**src/rtl/uart_cfg.sv**
```systemverilog
// Parametrised full-duplex UART: configurable width, bit period, parity and stop bits,
// with a run-time loopback select feeding the transmitter back into the receiver.
module uart_cfg #(
  parameter int INPUT_DATA_WIDTH = 8,
  parameter int CLKS_PER_BIT     = 16,
  parameter int PARITY           = 0,
  parameter int STOP_BITS        = 1
) (
  input  logic                        clk,
  input  logic                        reset,
  input  logic                        enable,
  input  logic [INPUT_DATA_WIDTH-1:0] i_data,
  output logic                        o_busy,
  output logic                        serial_out,
  input  logic                        serial_in,
  input  logic                        loopback,
  output logic [INPUT_DATA_WIDTH-1:0] received_data,
  output logic                        data_is_valid,
  output logic                        rx_error,
  output logic                        parity_error
);

  localparam int W     = INPUT_DATA_WIDTH;
  localparam int CNT_W = $clog2(CLKS_PER_BIT);
  localparam int BIT_W = $clog2(W + 1);
  localparam logic [CNT_W-1:0] CNT_LAST  = CNT_W'(CLKS_PER_BIT - 1);
  localparam logic [CNT_W-1:0] CNT_HALF  = CNT_W'(CLKS_PER_BIT / 2 - 1);
  localparam logic [BIT_W-1:0] DATA_LAST = BIT_W'(W - 1);
  localparam logic [BIT_W-1:0] STOP_LAST = BIT_W'(STOP_BITS - 1);
  localparam logic             ODD       = (PARITY == 2);

  if (W < 1 || W > 16 || CLKS_PER_BIT < 4 || (CLKS_PER_BIT % 2) != 0 ||
      PARITY < 0 || PARITY > 2 || STOP_BITS < 1 || STOP_BITS > 2) begin : g_bad_params
    $error("uart_cfg: unsupported parameter combination");
  end

  // ---------------------------------------------------------------- transmitter
  typedef enum logic [2:0] {TX_IDLE, TX_START, TX_DATA, TX_PAR, TX_STOP} tx_state_e;

  tx_state_e        tx_state_q, tx_state_d;
  logic [CNT_W-1:0] tx_cnt_q, tx_cnt_d;
  logic [BIT_W-1:0] tx_bit_q, tx_bit_d;
  logic [W-1:0]     tx_shift_q, tx_shift_d, tx_shift_nx;
  logic             tx_par_q, tx_par_d;
  logic             tx_line_q, tx_line_d;
  logic             tx_bit_end;

  always_comb begin
    tx_state_d  = tx_state_q;
    tx_cnt_d    = tx_cnt_q + CNT_W'(1);
    tx_bit_d    = tx_bit_q;
    tx_shift_d  = tx_shift_q;
    tx_par_d    = tx_par_q;
    tx_line_d   = tx_line_q;
    tx_shift_nx = tx_shift_q >> 1;
    tx_bit_end  = (tx_cnt_q == CNT_LAST);
    unique case (tx_state_q)
      TX_IDLE: begin
        tx_cnt_d = '0;
        if (enable) begin
          tx_state_d = TX_START;
          tx_shift_d = i_data;
          tx_par_d   = (^i_data) ^ ODD;
          tx_line_d  = 1'b0;
        end
      end
      TX_START: begin
        if (tx_bit_end) begin
          tx_cnt_d   = '0;
          tx_bit_d   = '0;
          tx_state_d = TX_DATA;
          tx_line_d  = tx_shift_q[0];
        end
      end
      TX_DATA: begin
        if (tx_bit_end) begin
          tx_cnt_d = '0;
          if (tx_bit_q == DATA_LAST) begin
            tx_bit_d = '0;
            if (PARITY != 0) begin
              tx_state_d = TX_PAR;
              tx_line_d  = tx_par_q;
            end else begin
              tx_state_d = TX_STOP;
              tx_line_d  = 1'b1;
            end
          end else begin
            tx_bit_d   = tx_bit_q + BIT_W'(1);
            tx_shift_d = tx_shift_nx;
            tx_line_d  = tx_shift_nx[0];
          end
        end
      end
      TX_PAR: begin
        if (tx_bit_end) begin
          tx_cnt_d   = '0;
          tx_bit_d   = '0;
          tx_state_d = TX_STOP;
          tx_line_d  = 1'b1;
        end
      end
      TX_STOP: begin
        if (tx_bit_end) begin
          tx_cnt_d = '0;
          if (tx_bit_q == STOP_LAST) tx_state_d = TX_IDLE;
          else                       tx_bit_d   = tx_bit_q + BIT_W'(1);
        end
      end
      default: tx_state_d = TX_IDLE;
    endcase
  end

  always_ff @(posedge clk) begin
    if (reset) begin
      tx_state_q <= TX_IDLE;
      tx_cnt_q   <= '0;
      tx_bit_q   <= '0;
      tx_shift_q <= '0;
      tx_par_q   <= 1'b0;
      tx_line_q  <= 1'b1;
    end else begin
      tx_state_q <= tx_state_d;
      tx_cnt_q   <= tx_cnt_d;
      tx_bit_q   <= tx_bit_d;
      tx_shift_q <= tx_shift_d;
      tx_par_q   <= tx_par_d;
      tx_line_q  <= tx_line_d;
    end
  end

  assign o_busy     = (tx_state_q != TX_IDLE);
  assign serial_out = tx_line_q;

  // ---------------------------------------------------------------- receiver
  typedef enum logic [2:0] {RX_IDLE, RX_START, RX_DATA, RX_PAR, RX_STOP} rx_state_e;

  rx_state_e        rx_state_q, rx_state_d;
  logic [CNT_W-1:0] rx_cnt_q, rx_cnt_d;
  logic [BIT_W-1:0] rx_bit_q, rx_bit_d;
  logic [W-1:0]     rx_word_q, rx_word_d;
  logic [W-1:0]     rdata_q, rdata_d;
  logic             rx_pbit_q, rx_pbit_d;
  logic             armed_q, armed_d;
  logic             sync1_q, sync1_d, sync2_q, sync2_d;
  logic             valid_q, valid_d, ferr_q, ferr_d, perr_q, perr_d;
  logic             rx_line, rx_sample;

  assign rx_line = sync2_q;

  always_comb begin
    sync1_d    = loopback ? tx_line_q : serial_in;
    sync2_d    = sync1_q;
    rx_state_d = rx_state_q;
    rx_cnt_d   = rx_cnt_q + CNT_W'(1);
    rx_bit_d   = rx_bit_q;
    rx_word_d  = rx_word_q;
    rdata_d    = rdata_q;
    rx_pbit_d  = rx_pbit_q;
    armed_d    = armed_q;
    valid_d    = 1'b0;
    ferr_d     = 1'b0;
    perr_d     = 1'b0;
    rx_sample  = (rx_cnt_q == CNT_LAST);
    unique case (rx_state_q)
      RX_IDLE: begin
        rx_cnt_d = '0;
        // A low line only starts a frame once it has been seen high, so a break gives one error.
        if (rx_line) begin
          armed_d = 1'b1;
        end else if (armed_q) begin
          armed_d    = 1'b0;
          rx_state_d = RX_START;
        end
      end
      RX_START: begin
        if (rx_cnt_q == CNT_HALF) begin
          rx_cnt_d = '0;
          if (rx_line) begin
            rx_state_d = RX_IDLE;
            armed_d    = 1'b1;
          end else begin
            rx_state_d = RX_DATA;
            rx_bit_d   = '0;
            rx_word_d  = '0;
          end
        end
      end
      RX_DATA: begin
        if (rx_sample) begin
          rx_cnt_d  = '0;
          rx_word_d = rx_word_q | (W'(rx_line) << rx_bit_q);
          if (rx_bit_q == DATA_LAST) begin
            rx_bit_d   = '0;
            rx_state_d = (PARITY != 0) ? RX_PAR : RX_STOP;
          end else begin
            rx_bit_d = rx_bit_q + BIT_W'(1);
          end
        end
      end
      RX_PAR: begin
        if (rx_sample) begin
          rx_cnt_d   = '0;
          rx_pbit_d  = rx_line;
          rx_state_d = RX_STOP;
        end
      end
      RX_STOP: begin
        if (rx_sample) begin
          rx_cnt_d   = '0;
          rx_state_d = RX_IDLE;
          if (!rx_line) begin
            ferr_d  = 1'b1;
            armed_d = 1'b0;
          end else if (PARITY != 0 && (((^rx_word_q) ^ ODD) != rx_pbit_q)) begin
            perr_d  = 1'b1;
            armed_d = 1'b1;
          end else begin
            valid_d = 1'b1;
            rdata_d = rx_word_q;
            armed_d = 1'b1;
          end
        end
      end
      default: rx_state_d = RX_IDLE;
    endcase
  end

  always_ff @(posedge clk) begin
    if (reset) begin
      sync1_q    <= 1'b1;
      sync2_q    <= 1'b1;
      rx_state_q <= RX_IDLE;
      rx_cnt_q   <= '0;
      rx_bit_q   <= '0;
      rx_word_q  <= '0;
      rdata_q    <= '0;
      rx_pbit_q  <= 1'b0;
      armed_q    <= 1'b0;
      valid_q    <= 1'b0;
      ferr_q     <= 1'b0;
      perr_q     <= 1'b0;
    end else begin
      sync1_q    <= sync1_d;
      sync2_q    <= sync2_d;
      rx_state_q <= rx_state_d;
      rx_cnt_q   <= rx_cnt_d;
      rx_bit_q   <= rx_bit_d;
      rx_word_q  <= rx_word_d;
      rdata_q    <= rdata_d;
      rx_pbit_q  <= rx_pbit_d;
      armed_q    <= armed_d;
      valid_q    <= valid_d;
      ferr_q     <= ferr_d;
      perr_q     <= perr_d;
    end
  end

  assign received_data = rdata_q;
  assign data_is_valid = valid_q;
  assign rx_error      = ferr_q;
  assign parity_error  = perr_q;

endmodule

```
**config.mk**
```make
export PLATFORM = asap7
export DESIGN_NAME = uart_cfg
export DESIGN_NICKNAME = d
export VERILOG_FILES = /design/src/rtl/uart_cfg.sv
export SDC_FILE = /design/constraint.sdc
export NUM_CORES = 1
export LEC_CHECK = 0
export BUFFER_PORTS_ARGS = -buffer_cell BUFx2_ASAP7_75t_R
export CELL_PAD_IN_SITES_DETAIL_PLACEMENT = 1
export CELL_PAD_IN_SITES_GLOBAL_PLACEMENT = 1
export CORE_AREA = 1 1 13.8 10.8
export CORNER = BC
export CTS_CLUSTER_DIAMETER = 15
export DETAILED_ROUTE_END_ITERATION = 10
export DIE_AREA = 0 0 14.8 11.8
export PLACE_DENSITY_LB_ADDON = 0.1
export REMOVE_ABC_BUFFERS = 1
export SETUP_SLACK_MARGIN = 50.0
export SLEW_MARGIN = 20
export SYNTH_ARGS = -nofsm -noshare
export SYNTH_HDL_FRONTEND = slang
export SYNTH_SLANG_ARGS = --single-unit
```
**constraint.sdc**
```tcl
# times in ps, capacitances in fF
create_clock -name clk -period 450 [get_ports clk]
set_input_delay 45 -clock clk [delete_from_list [all_inputs] [get_ports clk]]
set_output_delay 45 -clock clk [all_outputs]
set_load 1 [all_outputs]
```
==> summary.md, run 1 <==
| Metric | Value |
|---|---|
| Die footprint | `175 um^2` |
| Drt drc | `0` |
| Max Cap Viol | `0` |
| Post-synth top area cell | `DFFHQNx1` |
| Final Hold Violating Endpoints | `0` |
| Clock slew at reported path FFs | `between 20 and 25 ps` |
| Number of global-route vias before repair | `~2.4k` |
| GRT overflow | `0` |
| DR vias | `2495` |
| Max Slew Vio Count | `0` |
| Worst-Margin Slew | `around 110 ps` |
| Die width | `~15 um` |
| Diode count | `0` |
| Run status | `complete, no violations` |
| Detailed Route Iter0 Violations | `between 70 and 80` |
| Routed M3 length | `between 200 and 300 um` |
| CP max stage cell | `DFFHQNx1` |
| Xor/xnor cell area share of the yosys netlist | `0.0125` |
| Post-Route Setup TNS | `0 ps` |
| Fmax | `around 4.2 GHz` |
| Power Total | `0.000342 W` |
| Final WL | `680 um` |
| Leading cell types by count after synthesis | `DFFHQNx1 (52), INVx1 (34), NAND2x1 (29), OA211x2 (19), AND3x1 (17)` |
| M4 wire length | `49 um` |
| Crit share post-route | `0.527` |
| Clock skew | `2.73 ps` |
| Setup Viol. Count Final | `0` |
| Syn Std Cell Area | `38.3 um^2` |
| Nets | `322` |
| Post-synth top area share | `0.395` |
| ANT nets after route | `0` |
| GP Congestion | `0.520` |
| Post-CTS setup buffer count | `0` |
| CP startpoint kind | `register` |
| Htree depth | `2` |
| Main combinational cell family by area after synthesis | `simple AND/OR/NAND/NOR gates` |
| CP Capture Type | `primary output` |
| First-pass GRT wire length | `1110 um` |
| WP data arrival | `192 ps` |
| Post-synthesis compound-gate area fraction | `0.236` |
| Post-synthesis simple-gate area fraction | `0.273` |
| Peak VDD IR | `2220 uV` |
| Post-synthesis sequential element count | `52` |
| # rows | `36` |
| Sequential element share of the synthesized area | `0.395` |
| Final min period | `237 ps` |
| Rel. slew slack | `0.642` |
| Syn Inst Count | `295` |
| Root cell of the clock tree | `BUFx4` |
| Leakage | `24.7 nW` |
| IO Pins | `26` |
| Vias per inst | `approximately 6.5` |
| Final HPWL DP | `496 um` |
| CTS buffer count | `5` |
| Power per standard cell area | `8160 nW/um^2` |
| Crit Path Category | `register to primary output` |
| WL M2 | `342 um` |
| Ys Warns | `1` |
| Initial Utilization | `0.310` |
| Ys flop type | `DFFHQNx1` |
| Core area | `124 um^2` |
| Delay-heaviest family, CP | `flip-flops` |
| Largest net degree at the start of global routing | `23` |
| Port Buf Inserts | `24` |
| Worst skew pair latency | `45 ps` |
| Largest cells by area after synthesis | `DFFHQNx1 (40%), NAND2x1 (6.6%), OA211x2 (5.8%), AND3x1 (3.9%), INVx1 (3.9%)` |
| CP Data Required Time | `about 410 ps` |
| CP max stage delay | `62 ps` |
| Crit path max fanout | `11` |
| WL/cell | `1.78 um` |
| Area grow syn2layout | `9.35%` |
| Hold-fix buffers, CTS | `0` |
| Die Ht | `11.8 um` |
| Crit path cell chain | `AND2x2 -> NAND2x1 -> BUFx2` |
| Most common cell in the synthesized netlist | `DFFHQNx1` |
| Pre-antenna DRT Iters | `2` |
| Adder-cell share of the synthesized area | `0` |
| Avg Cell Area, Syn | `0.130 um^2` |
| Clock sinks | `between 50 and 60` |
| CTS tree | `built` |
| Asr flop ratio synth | `0` |
| PostCTS Resize Cnt | `0` |
| Final hold slack | `around 18 ps` |
| Worst path bufs/invs | `1` |
| CTS max path bufs | `2` |
| Tightest Hold Check Type | `primary input to register` |
| Cell variety after synth | `35` |
| Total track usage | `0.0502` |
| RSZ-0062 raised after global routing | `no` |
| Layout cell share with drive strength beyond 1 | `0.300` |
==> where the power goes <==
| group | switching (W) | total (W) | internal, W |
|---|---|---|---|
| Clock | 0.0000591 | 0.000132 | 0.0000725 |
| Combinational | 0.0000150 | 0.0000281 | 0.0000130 |
| Sequential | 0.00000432 | 0.000182 | 0.000178 |
==> layout by cell type, fill, tap and decap left out, drive strengths merged, types with 2 or more instances in the layout <==
cell / instances
AND2: 13
AND3: 17
AND4: 5
AO21: 13
AO221: 2
AOI21: 12
AOI211: 8
BUF: 31
DFFHQN: 52
INV: 37
NAND2: 32
NOR2: 13
NOR3: 2
OA21: 14
OA211: 19
OAI21: 4
OR2: 3
OR3: 11
OR4: 8
OR5: 4
XOR2: 2
==> through the flow <==
stage,util,area [um^2],setup WS (ps),std cells
floorplan,-,36.8,254,278
global placement,0.328,40.7,217,374
detailed placement,0.328,40.7,216,374
CTS,0.339,41.9,211,382
global route,0.339,41.9,204,382
finish,0.339,41.9,213,382
==> sequential cells by signal (all words and copies together), names as in the netlist, 3 cells and up <==
register and cells:
received_data 8, rx_word_q 8, tx_shift_q 8, rx_bit_q 4, rx_cnt_q 4, tx_bit_q 4
tx_cnt_q 4, rx_state_q 3, tx_state_q 3
==> final cells by class <==
class / instances / area (um^2)
inverters: 36 / 1.60
multi-input cells: 189 / 20.0
flip-flops and latches: 52 / 15.2
tie cells: 1 / 0.0437
clock inverters: 1 / 0.0729
well taps: 72 / 2.10
repair buffers: 24 / 1.75
clock buffers: 7 / 1.18
fillers: 712 / 81.9
==> per-layer routing <==
layer	global-route usage	vias up	share of wire
M1	-	1042	-
M2	0.133	1351	0.50
M3	0.0823	88	0.41
M4	0.0205	14	0.072
M5	0.0121	0	0.018
M6	0	0	0
M7	0	-	0
==> worst register-to-register path: cells and delay by family, from the launching register on <==
family | cells | stage delay (ps)
flip-flops | 1 | 58
AO/OA/AOI/OAI | 1 | 22
AND/OR/NAND/NOR | 4 | 127
==> path summary, 6_finish.rpt <==
check | slack [ps] | start | cells past startpoint | endpoint
worst max-delay path | 213 | tx_state_q[2] | 3 | o_busy
worst min-delay path | 18 | loopback | 3 | sync1_q
worst min register to register | 31 | sync1_q | 1 | rx_line
worst max register to register | 236 | rx_cnt_q[0] | 5 | received_data[5]
==> cell families after synthesis <==
group / count (synthesis)
and+or+nand+nor: 110
AOI/OAI and AO/OA: 76
buffers and inverters: 53
DFF: 52
xor gates and xnor gates: 3
other: 1
Power figures use the tool's default switching activity.
==> run 2, diff against run 1 <==
==> constraint.sdc (replaced) <==
# times in ps, capacitances in fF
create_clock -name clk -period 196 [get_ports clk]
set_input_delay 19.6 -clock clk [delete_from_list [all_inputs] [get_ports clk]]
set_output_delay 19.6 -clock clk [all_outputs]
set_load 1 [all_outputs]
==> run 2 against run 1 <==
Critical path depth rose by 3. Clock power rose by 110%. First-iteration DRC count fell by 9.6%. Register-to-register slack got worse by 210 ps. Sequential share of layout area fell by 4.0 points. Combinational power rose to 3.0 times the previous value. Clock-buffer cell count did not move. Wire length rose by 14%. Worst setup slack got worse by 190 ps. Critical path type is now register to register. Largest cell class unchanged.
==> summary.md, run 2 (synthesis results as in run 1) <==
| Metric | Value |
|---|---|
| CP max stage delay | `about 52 ps` |
| Multi-input logic area | `approximately 20 um^2` |
| Die width | `14.8 um` |
| Max Cap Viol | `0` |
| Fmax | `5.75 GHz` |
| Post-route cell area | `~47 um^2` |
| Final HPWL DP | `~540 um` |
| Tightest Hold Check Type | `primary input to register` |
| Area of placed instances | `42.7 um^2` |
| CTS tree | `built` |
| DR vias | `roughly 2.8k` |
| Crit path max fanout | `3` |
| Crit share post-route | `0.887` |
| Total track usage | `0.0574` |
| Crit path cell chain | `OR3x1 -> OR3x1 -> OA211x2 -> BUFx3 -> NOR2x1 -> OA21x2` |
| Leakage | `33.5 nW` |
| Htree depth | `2` |
| Peak VDD IR | `between 4000 and 5000 uV` |
| Number of global-route vias before repair | `2684` |
| Crit Path Category | `register to register` |
| Power per standard cell area | `16400 nW/um^2` |
| CP startpoint kind | `register` |
| Final min period | `174 ps` |
| Drt drc | `0` |
| Vias per inst | `about 6.3` |
| Clock sinks | `52` |
| Storage cell area | `15.3 um^2` |
| Pre-antenna DRT Iters | `3` |
| Final Hold Violating Endpoints | `0` |
| Rel. slew slack | `0.813` |
| GP Congestion | `~0.52` |
| First-pass GRT wire length | `1280 um` |
| Max Slew Vio Count | `0` |
| CTS buffer count | `5` |
| Post-Route Setup TNS | `0 ps` |
| Core area | `124 um^2` |
| Run status | `complete, no violations` |
| Final WL | `around 780 um` |
| Power Total | `0.000780 W` |
| CTS max path bufs | `2` |
| # rows | `36` |
| Commonest non-fill, non-tap cell in the layout | `BUFx3` |
| Layout cell share with drive strength beyond 1 | `0.455` |
| Root cell of the clock tree | `BUFx4` |
| Clock skew | `3.37 ps` |
| Clock slew at reported path FFs | `roughly 22 ps` |
| CP most frequent cell | `OR3x1` |
| Setup Viol. Count Final | `0` |
| Detailed Route Iter0 Violations | `66` |
| CP Capture Type | `register` |
| Diode count | `0` |
| Worst-Margin Slew | `60.0 ps` |
| WL/cell | `~1.8 um` |
| Nets | `379` |
| CP Data Required Time | `between 200 and 250 ps` |
| ANT nets after route | `0` |
| WP data arrival | `213 ps` |
| Die footprint | `175 um^2` |
| Initial Utilization | `0.310` |
| IO Pins | `26` |
| CP max stage cell | `DFFHQNx2` |
| Worst skew pair latency | `45 ps` |
| Fillers | `762` |
| Port Buf Inserts | `24` |
| GRT overflow | `0` |
| RSZ-0062 raised after global routing | `yes` |
| Area grow syn2layout | `23.8%` |
| Largest net degree at the start of global routing | `17` |
| Die Ht | `11.8 um` |
| Most frequent cells in the layout | `BUFx3 (48), DFFHQNx1 (43), INVx1 (30)` |
==> run 2: final cells by class <==
type	count	share of cell area
clock inverters	1	0.00215
well taps	72	0.0442
inverters	36	0.0350
repair buffers	80	0.145
flip-flops and latches	52	0.322
multi-input cells	190	0.430
tie cells	1	0.000921
clock buffers	7	0.0215
==> run 2: path summary, 6_finish.rpt <==
check | from | endpoint | slack, ps | cells after the start
worst max register to register | rx_cnt_q[1] | rx_state_q[1] | 22 | 6
worst min register to register | sync1_q | rx_line | 31 | 1
worst max-delay path | rx_cnt_q[1] | rx_state_q[1] | 22 | 6
worst min-delay path | reset | rx_state_q[1] | 3 | 3
==> run 2: timing repair <==
action / 4_1_cts / 5_1_grt
pin swaps: 27 / 13
setup buffers: 22 / 9
gates resized for setup: 15 / 9
endpoints found under the hold margin: 4 / 0
cloned: 2 / 0
hold buffers: 3 / 0
setup endpoints to repair: 42 / 43
==> run 2: worst max-delay path: cells and delay by family (launching register included) <==
family          cells  cell delay [ps]
flops               1               52
buf+inv             1               16
compound gates      2               44
simple gates        3               56
==> run 2: per-layer routing <==
| metal | global-route usage | routed length [um] | vias to the layer above |
|---|---|---|---|
| M6 | 0 | 0 | 0 |
| M4 | 0.0194 | 39 | 12 |
| M2 | 0.151 | 393 | 1500 |
| M5 | 0.0116 | 12 | 0 |
| M7 | 0 | 0 | - |
| M3 | 0.0999 | 332 | 89 |
| M1 | - | - | 1159 |
==> run 2: power by group <==
group | total (W) | internal, W | switching, W
Sequential | 0.000416 | 0.000409 | 0.00000750
Combinational | 0.0000838 | 0.0000424 | 0.0000413
Clock | 0.000280 | 0.000140 | 0.000139
Total | 0.000780 | 0.000591 | 0.000188
==> run 2: through the flow <==
step	hold slack, ps	instances	worst slack, ps	util
3_5_place_dp	30.7	395	9.18	0.345
6_report	3.07	439	22.1	0.383
4_1_cts	2.27	430	20.7	0.375
5_1_grt	3.03	439	17.4	0.383
3_3_place_gp	30.9	395	10.8	0.345
2_1_floorplan	14.3	278	-0.210	-
==> run 3, diff against run 2 <==
--- a/config.mk
+++ b/config.mk
@@ -5,7 +5,7 @@
 export SDC_FILE = /design/constraint.sdc
 export NUM_CORES = 1
 export LEC_CHECK = 0
-export BUFFER_PORTS_ARGS = -buffer_cell BUFx2_ASAP7_75t_R
+export BUFFER_PORTS_ARGS = -buffer_cell BUFx4_ASAP7_75t_R
 export CELL_PAD_IN_SITES_DETAIL_PLACEMENT = 1
 export CELL_PAD_IN_SITES_GLOBAL_PLACEMENT = 1
 export CORE_AREA = 1 1 13.8 10.8
==> run 3 against run 2 <==
Register-to-register slack got worse by 4 ps. Largest power group unchanged. Clock-buffer cell count decreased by 1. Sequential cell count unchanged. Via count increased by 1.5%.
==> summary.md, run 3 (synthesis results as in run 1) <==
| Metric | Value |
|---|---|
| Hold Crit Start | `reset` |
| Nets | `379` |
| Finished Layout Cells | `439` |
| Leakage | `34.3 nW` |
| Max Slew Vio Count | `0` |
| CTS max path bufs | `2` |
| GRT overflow | `0` |
| Final hold slack | `4.71 ps` |
| Clock slew at reported path FFs | `22 ps` |
| IO Pins | `26` |
| Post-Route Setup TNS | `0 ps` |
| Total track usage | `0.0587` |
| Peak VDD IR | `3420 uV` |
| Fmax | `about 5.6 GHz` |
| Largest net degree at the start of global routing | `18` |
| Area grow syn2layout | `25.6%` |
| Crit Path Category | `register to register` |
| Initial Utilization | `0.310` |
| CP startpoint kind | `register` |
| Setup Viol. Count Final | `0` |
| WL M2 | `395 um` |
| DR vias | `2801` |
| Tightest Hold Check Type | `primary input to register` |
| Pre-antenna DRT Iters | `2` |
| Final min period | `~180 ps` |
| Final worst slack | `17.7 ps` |
| Final HPWL DP | `~540 um` |
| Power per standard cell area | `15200 nW/um^2` |
| Clock skew | `roughly 2.8 ps` |
| M4 wire length | `between 40 and 50 um` |
| CP Capture Type | `register` |
| # rows | `36` |
| CP max stage cell | `DFFHQNx2` |
| Htree depth | `2` |
| GP Congestion | `0.513` |
| Reg-to-reg startpoint | `rx_cnt_q[2]` |
| First-pass GRT wire length | `1290 um` |
| Crit path from | `rx_cnt_q[2]` |
| Final WL | `804 um` |
| Worst path bufs/invs | `0` |
| Port Buf Inserts | `24` |
| Routed M3 length | `348 um` |
| Clock sinks | `52` |
| Number of global-route vias before repair | `2720` |
| CTS buffer count | `5` |
| Crit path cell chain | `OR3x1 -> OR3x1 -> OA211x2 -> OR4x1 -> AOI21x1` |
| ANT nets after route | `0` |
| Rel. slew slack | `0.789` |
| Max Cap Viol | `0` |
| Worst skew pair latency | `45 ps` |
| Die Ht | `11.8 um` |
| Placement Setup Slack | `around 7.7 ps` |
| Detailed Route Iter0 Violations | `43` |
| Placed cells | `398` |
| CP most frequent cell | `OR3x1` |
| Delay-heaviest family, CP | `simple AND/OR/NAND/NOR gates` |
| Root cell of the clock tree | `BUFx4` |
| CP Data Required Time | `235 ps` |
| Crit path max fanout | `4` |
| Fillers | `777` |
| Drt drc | `0` |
| Vias per inst | `6.38` |
| WL/cell | `approximately 1.8 um` |
| Crit share post-route | `0.910` |
| Worst-Margin Slew | `67.6 ps` |
| Run status | `complete, no violations` |
| Die footprint | `175 um^2` |
| Core area | `124 um^2` |
| CP max stage delay | `53 ps` |
| CTS tree | `built` |
| Diode count | `0` |
| Most frequent cells in the layout | `DFFHQNx1 (44), BUFx3 (44), INVx1 (32)` |
| RSZ-0062 raised after global routing | `yes` |
| WP data arrival | `217 ps` |
| Final Hold Violating Endpoints | `0` |
| Layout cell share with drive strength beyond 1 | `0.447` |
| Die width | `between 10 and 15 um` |
run 3: tightest hold or removal path, cell delays in order:
cell and delay (ps):
BUFx2 10, BUFx4 22, AOI21x1 8
run 3: layout make-up:
cell class | instances | area (um^2) | share of cell area
multi-input cells | 191 | 20.5 | 0.427
inverters | 36 | 1.65 | 0.0342
flip-flops and latches | 52 | 15.3 | 0.317
well taps | 72 | 2.10 | 0.0436
tie cells | 1 | 0.0437 | 0.000909
clock buffers | 6 | 0.627 | 0.0130
repair buffers | 79 | 7.73 | 0.161
clock inverters | 2 | 0.175 | 0.00363
run 3: what timing repair did:
item / CTS / global route
setup endpoints to repair: 44 / 44
gates cloned: 2 / 2
hold endpoints to repair: 5 / 0
setup buffers: 22 / 5
hold buffers: 2 / 0
pin swaps: 41 / 15
gates resized for setup: 20 / 8
run 3: worst paths after layout:
kind                   end  slack [ps]  depth (start not counted)
min reg2reg        rx_line          29                          1
max reg2reg  rx_state_q[0]          18                          5
max          rx_state_q[0]          18                          5
min          rx_state_q[0]           5                          3
run 3: stage by stage:
stage          power (W)  area [um^2]  utilization
2_1_floorplan   0.000482         36.8            -
5_1_grt         0.000753         48.1        0.389
3_3_place_gp    0.000511         43.6        0.352
6_report        0.000731         48.1        0.389
3_5_place_dp    0.000511         43.6        0.352
4_1_cts         0.000736         47.3        0.382
run 3: power by group:
part	total [W]	internal [W]	switching, W	leakage [nW]
registers	0.000416	0.000409	0.00000715	8.80
logic	0.0000924	0.0000487	0.0000436	24.9
clock network	0.000222	0.0000812	0.000141	0.598
run 3: layer usage:
layer / share of wire / up-vias / global-route usage
M1: - / 1160 / -
M6: 0 / 0 / 0
M5: 0.020 / 0 / 0.0184
M7: 0 / - / 0
M3: 0.43 / 86 / 0.102
M2: 0.49 / 1539 / 0.147
M4: 0.052 / 16 / 0.0214
